===== src/rtl/seg_pkg.sv =====
// Seven-segment pattern constants, digit indices and shared decode helpers.
`timescale 1ns/1ps
package seg_pkg;

  localparam logic [6:0] SEG_0     = 7'h40;
  localparam logic [6:0] SEG_1     = 7'h79;
  localparam logic [6:0] SEG_2     = 7'h24;
  localparam logic [6:0] SEG_3     = 7'h30;
  localparam logic [6:0] SEG_4     = 7'h19;
  localparam logic [6:0] SEG_5     = 7'h12;
  localparam logic [6:0] SEG_6     = 7'h02;
  localparam logic [6:0] SEG_7     = 7'h78;
  localparam logic [6:0] SEG_8     = 7'h00;
  localparam logic [6:0] SEG_9     = 7'h10;
  localparam logic [6:0] SEG_BLANK = 7'h7F;

  localparam logic [1:0] DIG_SEC_ONES = 2'd0;
  localparam logic [1:0] DIG_SEC_TENS = 2'd1;
  localparam logic [1:0] DIG_MIN_ONES = 2'd2;
  localparam logic [1:0] DIG_MIN_TENS = 2'd3;

  typedef struct packed {
    logic [3:0] value;
    logic       blank;
    logic       invalid;
  } seg_dec_t;

  typedef enum logic {TRACK = 1'b0, HELD = 1'b1} stab_state_t;

  function automatic seg_dec_t seg_to_bcd(input logic [6:0] seg);
    seg_dec_t d;
    d.value   = 4'hF;
    d.blank   = 1'b0;
    d.invalid = 1'b0;
    case (seg)
      SEG_0:     d.value = 4'd0;
      SEG_1:     d.value = 4'd1;
      SEG_2:     d.value = 4'd2;
      SEG_3:     d.value = 4'd3;
      SEG_4:     d.value = 4'd4;
      SEG_5:     d.value = 4'd5;
      SEG_6:     d.value = 4'd6;
      SEG_7:     d.value = 4'd7;
      SEG_8:     d.value = 4'd8;
      SEG_9:     d.value = 4'd9;
      SEG_BLANK: begin
        d.value = 4'd0;
        d.blank = 1'b1;
      end
      default:   d.invalid = 1'b1;
    endcase
    return d;
  endfunction

  // Exactly one anode driven low selects a digit; idle and multi-drive are rejected.
  function automatic logic anode_legal(input logic [3:0] an);
    return (an == 4'b1110) || (an == 4'b1101) || (an == 4'b1011) || (an == 4'b0111);
  endfunction

  function automatic logic [1:0] anode_to_idx(input logic [3:0] an);
    logic [1:0] idx;
    case (an)
      4'b0111: idx = DIG_MIN_TENS;
      4'b1011: idx = DIG_MIN_ONES;
      4'b1101: idx = DIG_SEC_TENS;
      default: idx = DIG_SEC_ONES;
    endcase
    return idx;
  endfunction

endpackage


===== src/rtl/seg_decode.sv =====
// Combinational active-low segment pattern to BCD decoder with blank/invalid flags.
`timescale 1ns/1ps
module seg_decode
  import seg_pkg::*;
(
  input  logic [6:0] seg,
  output logic [3:0] value,
  output logic       blank,
  output logic       invalid
);

  seg_dec_t dec;

  always_comb begin
    dec = seg_to_bcd(seg);
  end

  assign value   = dec.value;
  assign blank   = dec.blank;
  assign invalid = dec.invalid;

endmodule


===== src/rtl/seven_seg_capture.sv =====
// Debounces a multiplexed 4-digit seven-segment scan and publishes decoded mm:ss frames.
// Optional MMSS_RANGE_CHECK_EN adds rangeErr (tens digits above 5 or any invalid digit).
`timescale 1ns/1ps
module seven_seg_capture
  import seg_pkg::*;
#(
  parameter int STABLE_CYCLES  = 16,
  parameter int TIMEOUT_CYCLES = 500000
) (
  input  logic        clk,
  input  logic        rstN,
  input  logic [3:0]  boardAnode,
  input  logic [6:0]  segmentLed,
  output logic [15:0] digits,
  output logic [3:0]  blankMask,
  output logic [3:0]  invalidMask,
  output logic        frameValid,
  output logic        digitStrobe,
  output logic [1:0]  digitIdx,
`ifdef MMSS_RANGE_CHECK_EN
  output logic        rangeErr,
`endif
  output logic        scanStall
);

  localparam int CNT_W = $clog2(STABLE_CYCLES);
  localparam int TO_W  = $clog2(TIMEOUT_CYCLES + 1);
  localparam logic [CNT_W-1:0] CNT_LAST = CNT_W'(STABLE_CYCLES - 1);
  localparam logic [TO_W-1:0]  TO_MAX   = TO_W'(TIMEOUT_CYCLES);

  logic [3:0]       s_anode;
  logic [6:0]       s_seg;
  stab_state_t      state, state_nxt;
  logic [CNT_W-1:0] stab_cnt, stab_cnt_nxt;
  logic             same, accept;
  logic [1:0]       acc_idx;
  logic [3:0]       acc_bit;
  logic [3:0]       dec_value;
  logic             dec_blank, dec_invalid;
  logic [3:0][3:0]  sh_val;
  logic [3:0]       sh_blank, sh_inv, cap_mask;
  logic             frame_done;
  logic [TO_W-1:0]  to_cnt;

  seg_decode u_decode (
    .seg     (s_seg),
    .value   (dec_value),
    .blank   (dec_blank),
    .invalid (dec_invalid)
  );

  // The incoming sample is compared against S, so the count reflects how long S has held.
  assign same       = (boardAnode == s_anode) && (segmentLed == s_seg);
  assign accept     = (state == TRACK) && (stab_cnt == CNT_LAST) && anode_legal(s_anode);
  assign acc_idx    = anode_to_idx(s_anode);
  assign acc_bit    = accept ? (4'b0001 << acc_idx) : 4'b0000;
  assign frame_done = (cap_mask == 4'hF);
  assign scanStall  = (to_cnt == TO_MAX);

  always_comb begin
    state_nxt    = state;
    stab_cnt_nxt = '0;
    if (!same) begin
      state_nxt = TRACK;
    end else if (accept) begin
      state_nxt = HELD;
    end else if (state == TRACK && anode_legal(boardAnode) && stab_cnt != CNT_LAST) begin
      stab_cnt_nxt = stab_cnt + CNT_W'(1);
    end
  end

  always_ff @(posedge clk or negedge rstN) begin
    if (!rstN) begin
      s_anode     <= '0;
      s_seg       <= '0;
      state       <= TRACK;
      stab_cnt    <= '0;
      digitStrobe <= 1'b0;
      digitIdx    <= '0;
    end else begin
      s_anode     <= boardAnode;
      s_seg       <= segmentLed;
      state       <= state_nxt;
      stab_cnt    <= stab_cnt_nxt;
      digitStrobe <= accept;
      if (accept) digitIdx <= acc_idx;
    end
  end

  // A digit accepted while the full mask is being retired seeds the next frame.
  always_ff @(posedge clk or negedge rstN) begin
    if (!rstN) begin
      sh_val      <= '0;
      sh_blank    <= '0;
      sh_inv      <= '0;
      cap_mask    <= '0;
      digits      <= '0;
      blankMask   <= '0;
      invalidMask <= '0;
      frameValid  <= 1'b0;
    end else begin
      if (accept) begin
        sh_val[acc_idx]   <= dec_value;
        sh_blank[acc_idx] <= dec_blank;
        sh_inv[acc_idx]   <= dec_invalid;
      end
      cap_mask   <= frame_done ? acc_bit : (cap_mask | acc_bit);
      frameValid <= frame_done;
      if (frame_done) begin
        digits      <= sh_val;
        blankMask   <= sh_blank;
        invalidMask <= sh_inv;
      end
    end
  end

`ifdef MMSS_RANGE_CHECK_EN
  logic range_bad;
  // Blank tens digits are exempt so an adjust-mode blink is not flagged.
  assign range_bad = (|sh_inv)
                   || (sh_val[DIG_SEC_TENS] > 4'd5 && !sh_blank[DIG_SEC_TENS])
                   || (sh_val[DIG_MIN_TENS] > 4'd5 && !sh_blank[DIG_MIN_TENS]);

  always_ff @(posedge clk or negedge rstN) begin
    if (!rstN) begin
      rangeErr <= 1'b0;
    end else if (frame_done) begin
      rangeErr <= range_bad;
    end
  end
`endif

  always_ff @(posedge clk or negedge rstN) begin
    if (!rstN) begin
      to_cnt <= '0;
    end else if (accept) begin
      to_cnt <= '0;
    end else if (to_cnt != TO_MAX) begin
      to_cnt <= to_cnt + TO_W'(1);
    end
  end

endmodule

===== config.mk =====
export PLATFORM = ihp-sg13g2
export DESIGN_NAME = seven_seg_capture
export DESIGN_NICKNAME = d
export VERILOG_FILES = /design/src/rtl/seg_pkg.sv /design/src/rtl/seg_decode.sv /design/src/rtl/seven_seg_capture.sv
export SDC_FILE = /design/constraint.sdc
export NUM_CORES = 1
export LEC_CHECK = 0
export BUFFER_PORTS_ARGS = -buffer_cell sg13g2_buf_4
export CAP_MARGIN = 20
export CORE_UTILIZATION = 54
export DETAILED_ROUTE_END_ITERATION = 8
export HOLD_SLACK_MARGIN = 0.05
export PLACE_DENSITY = 0.88
export SLEW_MARGIN = 40
export SYNTH_ARGS = -nofsm -noshare
export SYNTH_HDL_FRONTEND = slang
export SYNTH_HIERARCHICAL = 1
export SYNTH_SLANG_ARGS = --single-unit

===== constraint.sdc =====
create_clock -name clk -period 2.3 [get_ports clk]
set_input_delay 0.46 -clock clk [delete_from_list [all_inputs] [get_ports clk]]
set_output_delay 0.46 -clock clk [all_outputs]
set_load 0.02 [all_outputs]

==> results of run 1 <==
## cell type report
| type | instances | area [um^2] |
|---|---|---|
| Inverter | 10 | 54.4 |
| Fill cell | 593 | 4700 |
| Sequential cell | 91 | 4460 |
| Timing Repair Buffer | 67 | 787 |
| Multi-Input combinational cell | 211 | 2650 |
| Clock buffer | 17 | 392 |
| Clock inverter | 5 | 27.2 |
## flip-flops by register name, indices dropped and copies added (netlist names), 2 cells and up
register,cells
blankMask,4
cap_mask,4
digitIdx,2
digits,16
invalidMask,4
s_anode,4
s_seg,7
sh_blank,4
sh_inv,4
sh_val,16
stab_cnt,4
to_cnt,19
## per-layer routing
metal,wire length (um),share of wire [%],track usage [%]
Metal5,0,0,0
Metal4,131,1.3,0.0611
Metal3,4240,42,9.96
Metal2,5810,57,17.4
## metrics by stage
stage / utilization [%] / instances / hold slack [ns] / power, mW / worst slack (ns)
after floorplan: - / 321 / 0.276 / 2.20 / 1.07
after global placement: 60.8 / 379 / 0.291 / 2.24 / 0.926
after detailed placement: 60.8 / 379 / 0.301 / 2.24 / 0.834
after CTS: 64.1 / 401 / 0.206 / 3.14 / 0.597
after global routing: 64.1 / 401 / 0.197 / 3.21 / 0.484
final: 64.1 / 401 / 0.221 / 3.12 / 0.610
## kinds of logic (layout without fill, tap and decap cells)
| group | Yosys count | after routing | synth area share, % |
|---|---|---|---|
| AND/OR/NAND/NOR | 108 | 108 | 14.5 |
| multiplexers | 50 | 50 | 12.5 |
| flip-flops | 91 | 91 | 61.6 |
| AO/OA/AOI/OAI | 20 | 20 | 2.98 |
| buffers and inverters | 19 | 99 | 1.73 |
| XOR/XNOR | 33 | 33 | 6.62 |
## power by group through the flow
| stage | logic [mW] | clock network, mW | registers (mW) |
|---|---|---|---|
| floorplan | 0.0317 | 0 | 2.16 |
| finish | 0.0774 | 0.898 | 2.14 |
| global route | 0.0873 | 0.978 | 2.14 |
| global placement | 0.0756 | 0 | 2.16 |
| detailed placement | 0.0776 | 0 | 2.17 |
| CTS | 0.0778 | 0.919 | 2.14 |
## synthesized netlist by cell type, types with 5 or more instances
master    instances  share of area (%)
dfrbpq_1         91                 62
mux2_1           50                 13
nor2_1           27                2.7
xor2_1           18                3.6
nor4_1           16                2.4
xnor2_1          15                3.0
inv_1            10               0.75
nand4_1          10                1.5
nor3_1           10                1.3
nand2_1           9               0.90
a21o_1            7                1.2
nand3_1           7               0.88
buf_1             6               0.60
nand2b_1          6               0.75
a21oi_1           5               0.63
and2_1            5               0.63
nor2b_1           5               0.63
o21ai_1           5               0.63
## worst paths after layout
check | start | end | slack [ns] | cells after the start
max | to_cnt[0] | scanStall | 0.61 | 4
min | segmentLed[5] | s_seg[5] | 0.22 | 1
max reg2reg | stab_cnt[0] | to_cnt[13] | 0.85 | 5
min reg2reg | to_cnt[17] | to_cnt[17] | 0.31 | 2
max in group asynchronous | rstN | to_cnt[14] | 1.32 | 4
min in group asynchronous | rstN | sh_val[2] | 0.34 | 1
## worst register-to-register path, stage by stage (launching register included)
cell	delay, ns
dfrbpq_1	0.23
nand4_1	0.31
nand2b_1	0.19
a21oi_1	0.28
buf_1	0.24
nor2_1	0.08
==> run_results.csv, run 1 <==
group,metric,value,unit
finish,final_nets,411,
clock_tree,clk_pin_slew,0.03,ns
clock_tree,cts_setup_buffers,0,
worst_setup_path,worstPathArrival,1.23,ns
synth,synth_ff_type,"dfrbpq_1",
floorplanning,io_pins,42,
finish,final_cell_mix,"dfrbpq_1, mux2_1, buf_4",
grt,antenna_found_initial,0,
clock_tree,cts_max_level,4,
floorplanning,dieArea,22700,um^2
synth,syn_area_per_cell,22.5,um^2
min_path,hold_path.class,"input pin to flip-flop",
finish,design_area,8370,um^2
finish,mostFrequentLayoutCell,"dfrbpq_1",
clock_tree,numCtsBuffers,17,
clock_tree,clock_sinks,91,
grt,grt_pass1_vias,2702,
synth,synth_nets,334,
drt,wirelength,10.2,mm
finish,antennaDiodeCount,0,
drt,avgRoutedWirePerCell,25.4,um
sta,fin_crit_sh,73.5,%
clock_tree,cts_buffer_depth,2,
finish,area_growth,15.7,%
floorplanning,well_tap_count,0,
drt,dr.pass1.iters,4,
sta,finalSetupViolCount,0,
drt,remaining_drc_errors,0,
worst_setup_path,crit_family,"simple AND/OR/NAND/NOR gates",
drt,final_antenna_net_count,0,
synth,ys_types,29,
clock_tree,ctsResizeCount,0,
worst_setup_path,required,1.84,ns
sta,period_minus_slack,1.69,ns
synth,netlist_instances,321,
worst_setup_path,cp_slowest_cell,"dfrbpq_1",
clock_tree,cts_root_buf,"buf_4",
sta,drv_fanout,1,
synth,synth_area,7230,um^2
placed_design,io_buffer_count,41,
worst_setup_path,cp-start-kind,"flip-flop",
worst_setup_path,worst-path-buf-inv,1,
floorplanning,core,13100,um^2
drt,first_iter_violations,130,
power,switchingPower,0.421,mW
worst_setup_path,crit_chain,"nor4_1 > nand4_1 > nor3_1 > buf_4",
clock_tree,clock_latency,0.33,ns
worst_setup_path,cp_max_fo,7,
floorplanning,initial_core_util,55.4,%
grt,grt_use_total,6.65,%
sta,max_slew_margin,80.3,%
placed_design,placed_area,7950,um^2
floorplanning,chipWidth,151,um
sta,skew,0.00723,ns
sta,tightest_slew,0.495,ns
power,power_frac_comb,2.5,%
placed_design,hpwl,7.94,mm
floorplanning,chipHeight,151,um
power,p_sw_share,13.5,%
worst_setup_path,cp-end-kind,"primary output",
sta,fin_tns_setup,0,ns
power,p_seq_share,68.7,%
power,power_frac_clock,28.8,%
clock_tree,hold_buffers,0,
placed_design,place_congestion,0.466,
drt,vias,2482,
clock_tree,cts_tree,"done",
status,status,"finished with violations",
synth,yosysSeqAreaShare,61.6,%
synth,yosysWarningCount,4,
worst_setup_path,slowest_delay,0.23,ns
sta,hold_viol_final,0,
flow_run,max_cap_viol_count,0,
power,p_leak,353,nW
power,intPower,2.70,mW
grt,grt_overflow,0,
sta,fmax,592,MHz
drt,vias_per_cell,6.19,
power,peakVddDrop,4200,uV
sta,drv_slew,0,
worst_setup_path,critPathKind,"flip-flop to primary output",
floorplanning,num_rows,30,
power,power.density,373,nW/um^2
grt,grt_max_degree,17,
grt,grt_first_pass_wirelength,17.2,mm
status,violations,"fanout limit",
sta,rsz0062_at_grt,"false",
synth,synth_seq_cells,91,
finish,drive_above_1_share,16.2,%
No activity file was read; power rests on OpenSTA's default activity.
==> inputs of run 2 (changes only) <==
ABC_AREA = 1   (was default)
CORE_UTILIZATION = 52   (was 54)
clock period = 1.35 ns   (was 2.3 ns; I/O delays follow)
==> run 2 against run 1 <==
Against the previous run: the flow finishes with violations (fanout limit, setup timing); total power grew 72%; via count grew 23%; sequential power grew 71%; sequential cell count is the same; clock power grew 73%; global-route usage grew 0.53 points; critical path depth grew 2; cell count grew 27%; largest cell class unchanged; highest routed layer is now Metal5.
==> run_results.csv, run 2 <==
group,metric,value,unit
sta,hold_viol_final,0,
drt,avgRoutedWirePerCell,23.9,um
synth,synth_nets,402,
floorplanning,num_rows,30,
floorplanning,chipWidth,153,um
drt,wirelength,12.2,mm
finish,antennaDiodeCount,0,
finish,design_area,8870,um^2
synth,yosys-top-cells-count,"dfrbpq_1, nand2_1, inv_1",
grt,grt_max_degree,17,
synth,netlist_instances,389,
synth,yosysSeqAreaShare,61.6,%
sta,max_slew_margin,89.8,%
synth,synth_top_area_cell,"dfrbpq_1",
power,power.density,604,nW/um^2
synth,synth_area,7240,um^2
placed_design,hpwl,8.78,mm
finish,largestRegisters,"to_cnt (19), digits (16), sh_val (16)",
finish,area_growth,22.5,%
finish,fin_cells,510,
finish,drive_above_1_share,23.5,%
sta,tightest_slew,0.256,ns
grt,grt_pass1_vias,3109,
floorplanning,well_tap_count,0,
sta,drv_slew,0,
drt,first_iter_violations,212,
sta,fmax,667,MHz
floorplanning,io_pins,42,
sta,rsz0062_at_grt,"true",
synth,synth_top_area_share,61.6,%
power,peakVddDrop,7140,uV
worst_setup_path,cp-end-kind,"primary output",
status,status,"finished with violations",
grt,grt_overflow,0,
drt,route.metal3.wl,4.96,mm
worst_setup_path,critPathKind,"flip-flop to primary output",
sta,drv_fanout,1,
sta,setup_ws,-0.150,ns
finish,final_cell_mix,"dfrbpq_1, nand2_1, inv_1",
worst_setup_path,r2r_cells,13,
clock_tree,cts_root_buf,"buf_4",
grt,grt_first_pass_wirelength,19.4,mm
drt,dr_wl_metal4,418,um
clock_tree,clk_pin_slew,0.04,ns
clock_tree,cts_max_level,4,
synth,yosysWarningCount,4,
synth,yosysMostFrequentCell,"dfrbpq_1",
drt,vias_per_cell,5.98,
finish,mostFrequentLayoutCell,"dfrbpq_1",
drt,remaining_drc_errors,0,
drt,final_antenna_net_count,0,
worst_setup_path,required,1.08,ns
clock_tree,clock_latency,0.34,ns
sta,hold_ws,0.273,ns
finish,largest_reg_flops,19,
floorplanning,dieArea,23400,um^2
synth,syn_area_per_cell,18.6,um^2
clock_tree,cts_buffer_depth,2,
drt,vias,3051,
min_path,worstHoldStart,"stab_cnt[0]",
drt,dr.pass1.iters,4,
floorplanning,core,13300,um^2
synth,synth_ff_type,"dfrbpq_1",
synth,ys_types,29,
worst_setup_path,r2r-end,"to_cnt[0]",
drt,wl_metal2,6.78,mm
sta,finalSetupViolCount,2,
worst_setup_path,reg2reg_from,"to_cnt[8]",
sta,fin_crit_sh,111,%
worst_setup_path,worstPathArrival,1.23,ns
power,p_leak,347,nW
floorplanning,initial_core_util,54.3,%
sta,skew,0.00651,ns
power,power,5.35,mW
min_path,min_path_cells,1,
sta,fin_tns_setup,-0.217,ns
sta,period_minus_slack,1.50,ns
min_path,hold_path_end,"stab_cnt[0]",
floorplanning,chipHeight,153,um
clock_tree,cts_tree,"done",
finish,fin_util,66.5,%
flow_run,max_cap_viol_count,0,
synth,synth_seq_cells,91,
status,violations,"fanout limit, setup timing",
placed_design,place_ws,0.0238,ns
finish,max_flop_register,"to_cnt",
placed_design,place_congestion,0.504,
grt,grt_use_total,7.18,%
clock_tree,clock_sinks,91,
min_path,hold_path.class,"flip-flop to flip-flop",
synth,synth_top_cells_by_area,"dfrbpq_1, mux2_1, nand2_1",
placed_design,placed_area,7990,um^2
worst_setup_path,cp_max_fo,3,
clock_tree,numCtsBuffers,17,
placed_design,place_inst,454,
worst_setup_path,cp-start-kind,"flip-flop",
worst_setup_path,rrSetupSlack,-0.07,ns
grt,antenna_found_initial,0,
finish,final_nets,520,
placed_design,io_buffer_count,41,
## run 2: cell types whose count changed in the layout (fill, tap and decap cells not counted), moves of 12 or more
cell / change
buf_1: +13
buf_2: +14
inv_1: +32
mux2_1: -26
nand2_1: +46
nand2_2: +12
nor4_1: -15
o21ai_1: +26
xnor2_1: -12
## run 2: logic make-up (layout without fill, tap and decap cells)
family | after synthesis | in the layout | synth area share (%)
multiplexers | 24 | 24 | 6.01
XOR/XNOR | 11 | 11 | 2.20
buffers and inverters | 58 | 179 | 5.59
AND/OR/NAND/NOR | 164 | 164 | 19.4
AO/OA/AOI/OAI | 41 | 41 | 5.24
flip-flops | 91 | 91 | 61.6
## run 2: layout make-up
type | instances | area (um^2)
Clock inverter | 5 | 27.2
Inverter | 49 | 294
Clock buffer | 17 | 392
Timing Repair Buffer | 108 | 1250
Multi-Input combinational cell | 240 | 2440
Sequential cell | 91 | 4470
Fill cell | 595 | 4470
## run 2: what timing repair did
item                                   in CTS  in global routing
setup buffers                              10                 14
hold buffers                               11                  0
setup endpoints to repair                   2                 46
pin swaps                                   3                  8
endpoints found under the hold margin      11                  0
resized for setup                           4                 26
## run 2: worst max-delay path: stages (launching register included)
cell      delay [ns]
dfrbpq_2        0.20
inv_2           0.03
nor4_2          0.14
nand4_1         0.16
nor4_2          0.16
buf_2           0.13
buf_8           0.07
## run 2: per-layer routing
metal	track usage [%]	part of all wire (%)	vias to the layer above
Metal1	-	-	1577
Metal2	19.1	56	1390
Metal3	10.6	41	77
Metal4	0.0974	3.4	7
Metal5	0	0.20	-
## run 2: how the worst max path moves through the flow
stage	endpoint	cells past startpoint	slack (ns)	from
final	scanStall	6	-0.15	to_cnt[8]
after global routing	scanStall	6	-0.23	to_cnt[8]
after CTS	scanStall	4	-0.11	to_cnt[9]
after detailed placement	to_cnt[18]	7	0.02	to_cnt[2]
after global placement	to_cnt[18]	7	0.1	to_cnt[0]
after floorplan	to_cnt[18]	7	0.20	to_cnt[0]
## run 2: power by group
part	total [mW]	internal, mW	switching, mW
Sequential	3.65	3.64	0.0176
Clock	1.55	0.904	0.641
Combinational	0.153	0.0686	0.0846
Total	5.35	4.61	0.743
==> inputs of run 3 (changes only) <==
--- a/config.mk
+++ b/config.mk
@@ -9,5 +9,7 @@
 export BUFFER_PORTS_ARGS = -buffer_cell sg13g2_buf_4
 export CAP_MARGIN = 20
+export CORE_MARGIN = 24
 export CORE_UTILIZATION = 52
+export CTS_CLUSTER_DIAMETER = 200
 export DETAILED_ROUTE_END_ITERATION = 8
 export HOLD_SLACK_MARGIN = 0.05
==> constraint.sdc (replaced) <==
create_clock -name clk -period 1.35 [get_ports clk]
set_input_delay 0.135 -clock clk [delete_from_list [all_inputs] [get_ports clk]]
set_output_delay 0.135 -clock clk [all_outputs]
set_load 0.02 [all_outputs]
==> run 3 against run 2 <==
Against the previous run: the flow finishes with violations (fanout limit); setup slack better by 0.18 ns; largest power group unchanged; clock power hardly changed; sequential cell count stayed put; clock-buffer cell count stayed put; highest routed layer unchanged.
==> run_results.csv, run 3 (synthesis results as in run 2) <==
group,metric,value,unit
status,status,"finished with violations",
status,violations,"fanout limit",
power,power.density,613,nW/um^2
finish,mostFrequentLayoutCell,"dfrbpq_1",
drt,final_antenna_net_count,0,
sta,drv_fanout,1,
drt,dr_wl_metal4,404,um
finish,largestRegisters,"to_cnt (19), digits (16), sh_val (16)",
finish,fillers,585,
drt,vias,2992,
sta,drv_slew,0,
drt,remaining_drc_errors,0,
sta,finalSetupViolCount,0,
finish,design_area,8750,um^2
drt,wl_metal2,6.51,mm
drt,vias_per_cell,6.04,
grt,antenna_found_initial,0,
finish,antennaDiodeCount,0,
finish,final_cell_mix,"dfrbpq_1, nand2_1, inv_1, buf_4, nor2_1",
sta,skew,0.00477,ns
clock_tree,cts_max_level,4,
placed_design,place_ws,0.00469,ns
grt,grt_overflow,0,
grt,grt_first_pass_wirelength,18.8,mm
finish,largest_reg_flops,19,
worst_setup_path,critPathKind,"flip-flop to primary output",
floorplanning,io_pins,42,
sta,rsz0062_at_grt,"true",
placed_design,place_congestion,0.487,
worst_setup_path,cp-start-kind,"flip-flop",
floorplanning,chipHeight,166,um
worst_setup_path,slowest_delay,0.19,ns
finish,drive_above_1_share,22.8,%
sta,period_minus_slack,1.33,ns
clock_tree,cts_buffer_depth,2,
finish,fin_util,65.6,%
power,peakVddDrop,9580,uV
worst_setup_path,cp_max_fo,2,
drt,route.metal3.wl,4.84,mm
drt,first_iter_violations,281,
floorplanning,well_tap_count,0,
grt,grt_use_total,5.81,%
sta,setup_ws,0.0247,ns
sta,hold_viol_final,0,
sta,fmax,755,MHz
finish,final_nets,505,
floorplanning,dieArea,27600,um^2
floorplanning,chipWidth,166,um
clock_tree,clock_sinks,91,
clock_tree,numCtsBuffers,17,
worst_setup_path,cp_slowest_cell,"dfrbpq_2",
drt,wirelength,11.8,mm
floorplanning,num_rows,30,
drt,top_layer,"Metal5",
worst_setup_path,crit_chain,"inv_2 > nor4_2 > nand4_1 > nor4_2 > buf_4",
grt,grt_pass1_vias,3000,
flow_run,max_cap_viol_count,0,
finish,max_flop_register,"to_cnt",
worst_setup_path,cp_common_cell,"nor4_2",
worst_setup_path,required,1.22,ns
min_path,hold_path.class,"flip-flop to flip-flop",
floorplanning,core,13300,um^2
clock_tree,cts_tree,"done",
worst_setup_path,worstPathArrival,1.19,ns
grt,grt_max_degree,17,
sta,tightest_slew,0.234,ns
drt,dr.pass1.iters,4,
clock_tree,clk_pin_slew,0.03,ns
placed_design,io_buffer_count,41,
floorplanning,initial_core_util,54.3,%
clock_tree,clock_latency,0.33,ns
power,p_leak,355,nW
sta,fin_crit_sh,98.2,%
worst_setup_path,cp-end-kind,"primary output",
finish,area_growth,20.8,%
clock_tree,cts_root_buf,"buf_4",
placed_design,placed_area,7960,um^2
sta,max_slew_margin,90.7,%
placed_design,hpwl,8.77,mm
drt,avgRoutedWirePerCell,23.8,um
==> run 3: cell types whose count changed in the layout (fill, tap and decap cells not counted), sizes merged <==
cell and change:
dlygate4sd3 +1, buf -16
==> run 3: final cells by class <==
cell class	instances	area [um^2]	area share [%]
Sequential cell	91	4470	51.0
Multi-Input combinational cell	240	2440	27.9
Timing Repair Buffer	93	1130	12.9
Clock buffer	17	392	4.48
Inverter	49	294	3.36
Clock inverter	5	27.2	0.311
==> run 3: worst max-delay path, delay by kind of cell (launching register included) <==
kind	cells	cell delay (ns)
AND/OR/NAND/NOR	3	0.48
flip-flops	1	0.19
buffers and inverters	2	0.19
==> run 3: power by group <==
| group | total (mW) | internal, mW | switching, mW |
|---|---|---|---|
| logic | 0.153 | 0.0689 | 0.0840 |
| registers | 3.65 | 3.64 | 0.0172 |
| clock network | 1.56 | 0.904 | 0.652 |
| total | 5.36 | 4.61 | 0.754 |
==> run 3: routing by layer <==
metal   up-vias  track usage, %
Metal5        -               0
Metal4        3           0.159
Metal3       72            8.73
Metal2     1353            15.1
Metal1     1564               -
==> run 3: per-stage QoR <==
stage / setup TNS [ns] / cells / hold WS, ns / total power [mW]
floorplan: 0 / 389 / 0.167 / 3.74
global placement: 0 / 451 / 0.234 / 3.81
detailed placement: 0 / 451 / 0.234 / 3.82
CTS: 0 / 486 / 0.254 / 5.38
global route: -0.0888 / 495 / 0.242 / 5.50
finish: 0 / 495 / 0.270 / 5.36
==> run 3: path summary, 6_finish.rpt <==
path | from | endpoint | slack, ns | depth (start not counted)
setup / recovery | to_cnt[8] | scanStall | 0.02 | 5
hold / removal | stab_cnt[0] | stab_cnt[0] | 0.27 | 1
setup reg to reg | to_cnt[0] | to_cnt[18] | 0.07 | 8
hold reg to reg | stab_cnt[0] | stab_cnt[0] | 0.27 | 1
max in group asynchronous | rstN | blankMask[3] | 0.49 | 4
min in group asynchronous | rstN | digitStrobe | 0.38 | 2
==> run 3: what timing repair did <==
action / in CTS / in global routing
hold buffers: 12 / 0
setup endpoints to repair: 2 / 31
setup buffers: 1 / 9
gates resized for setup: 1 / 23
hold endpoints to repair: 12 / 0
pin swaps: 1 / 7
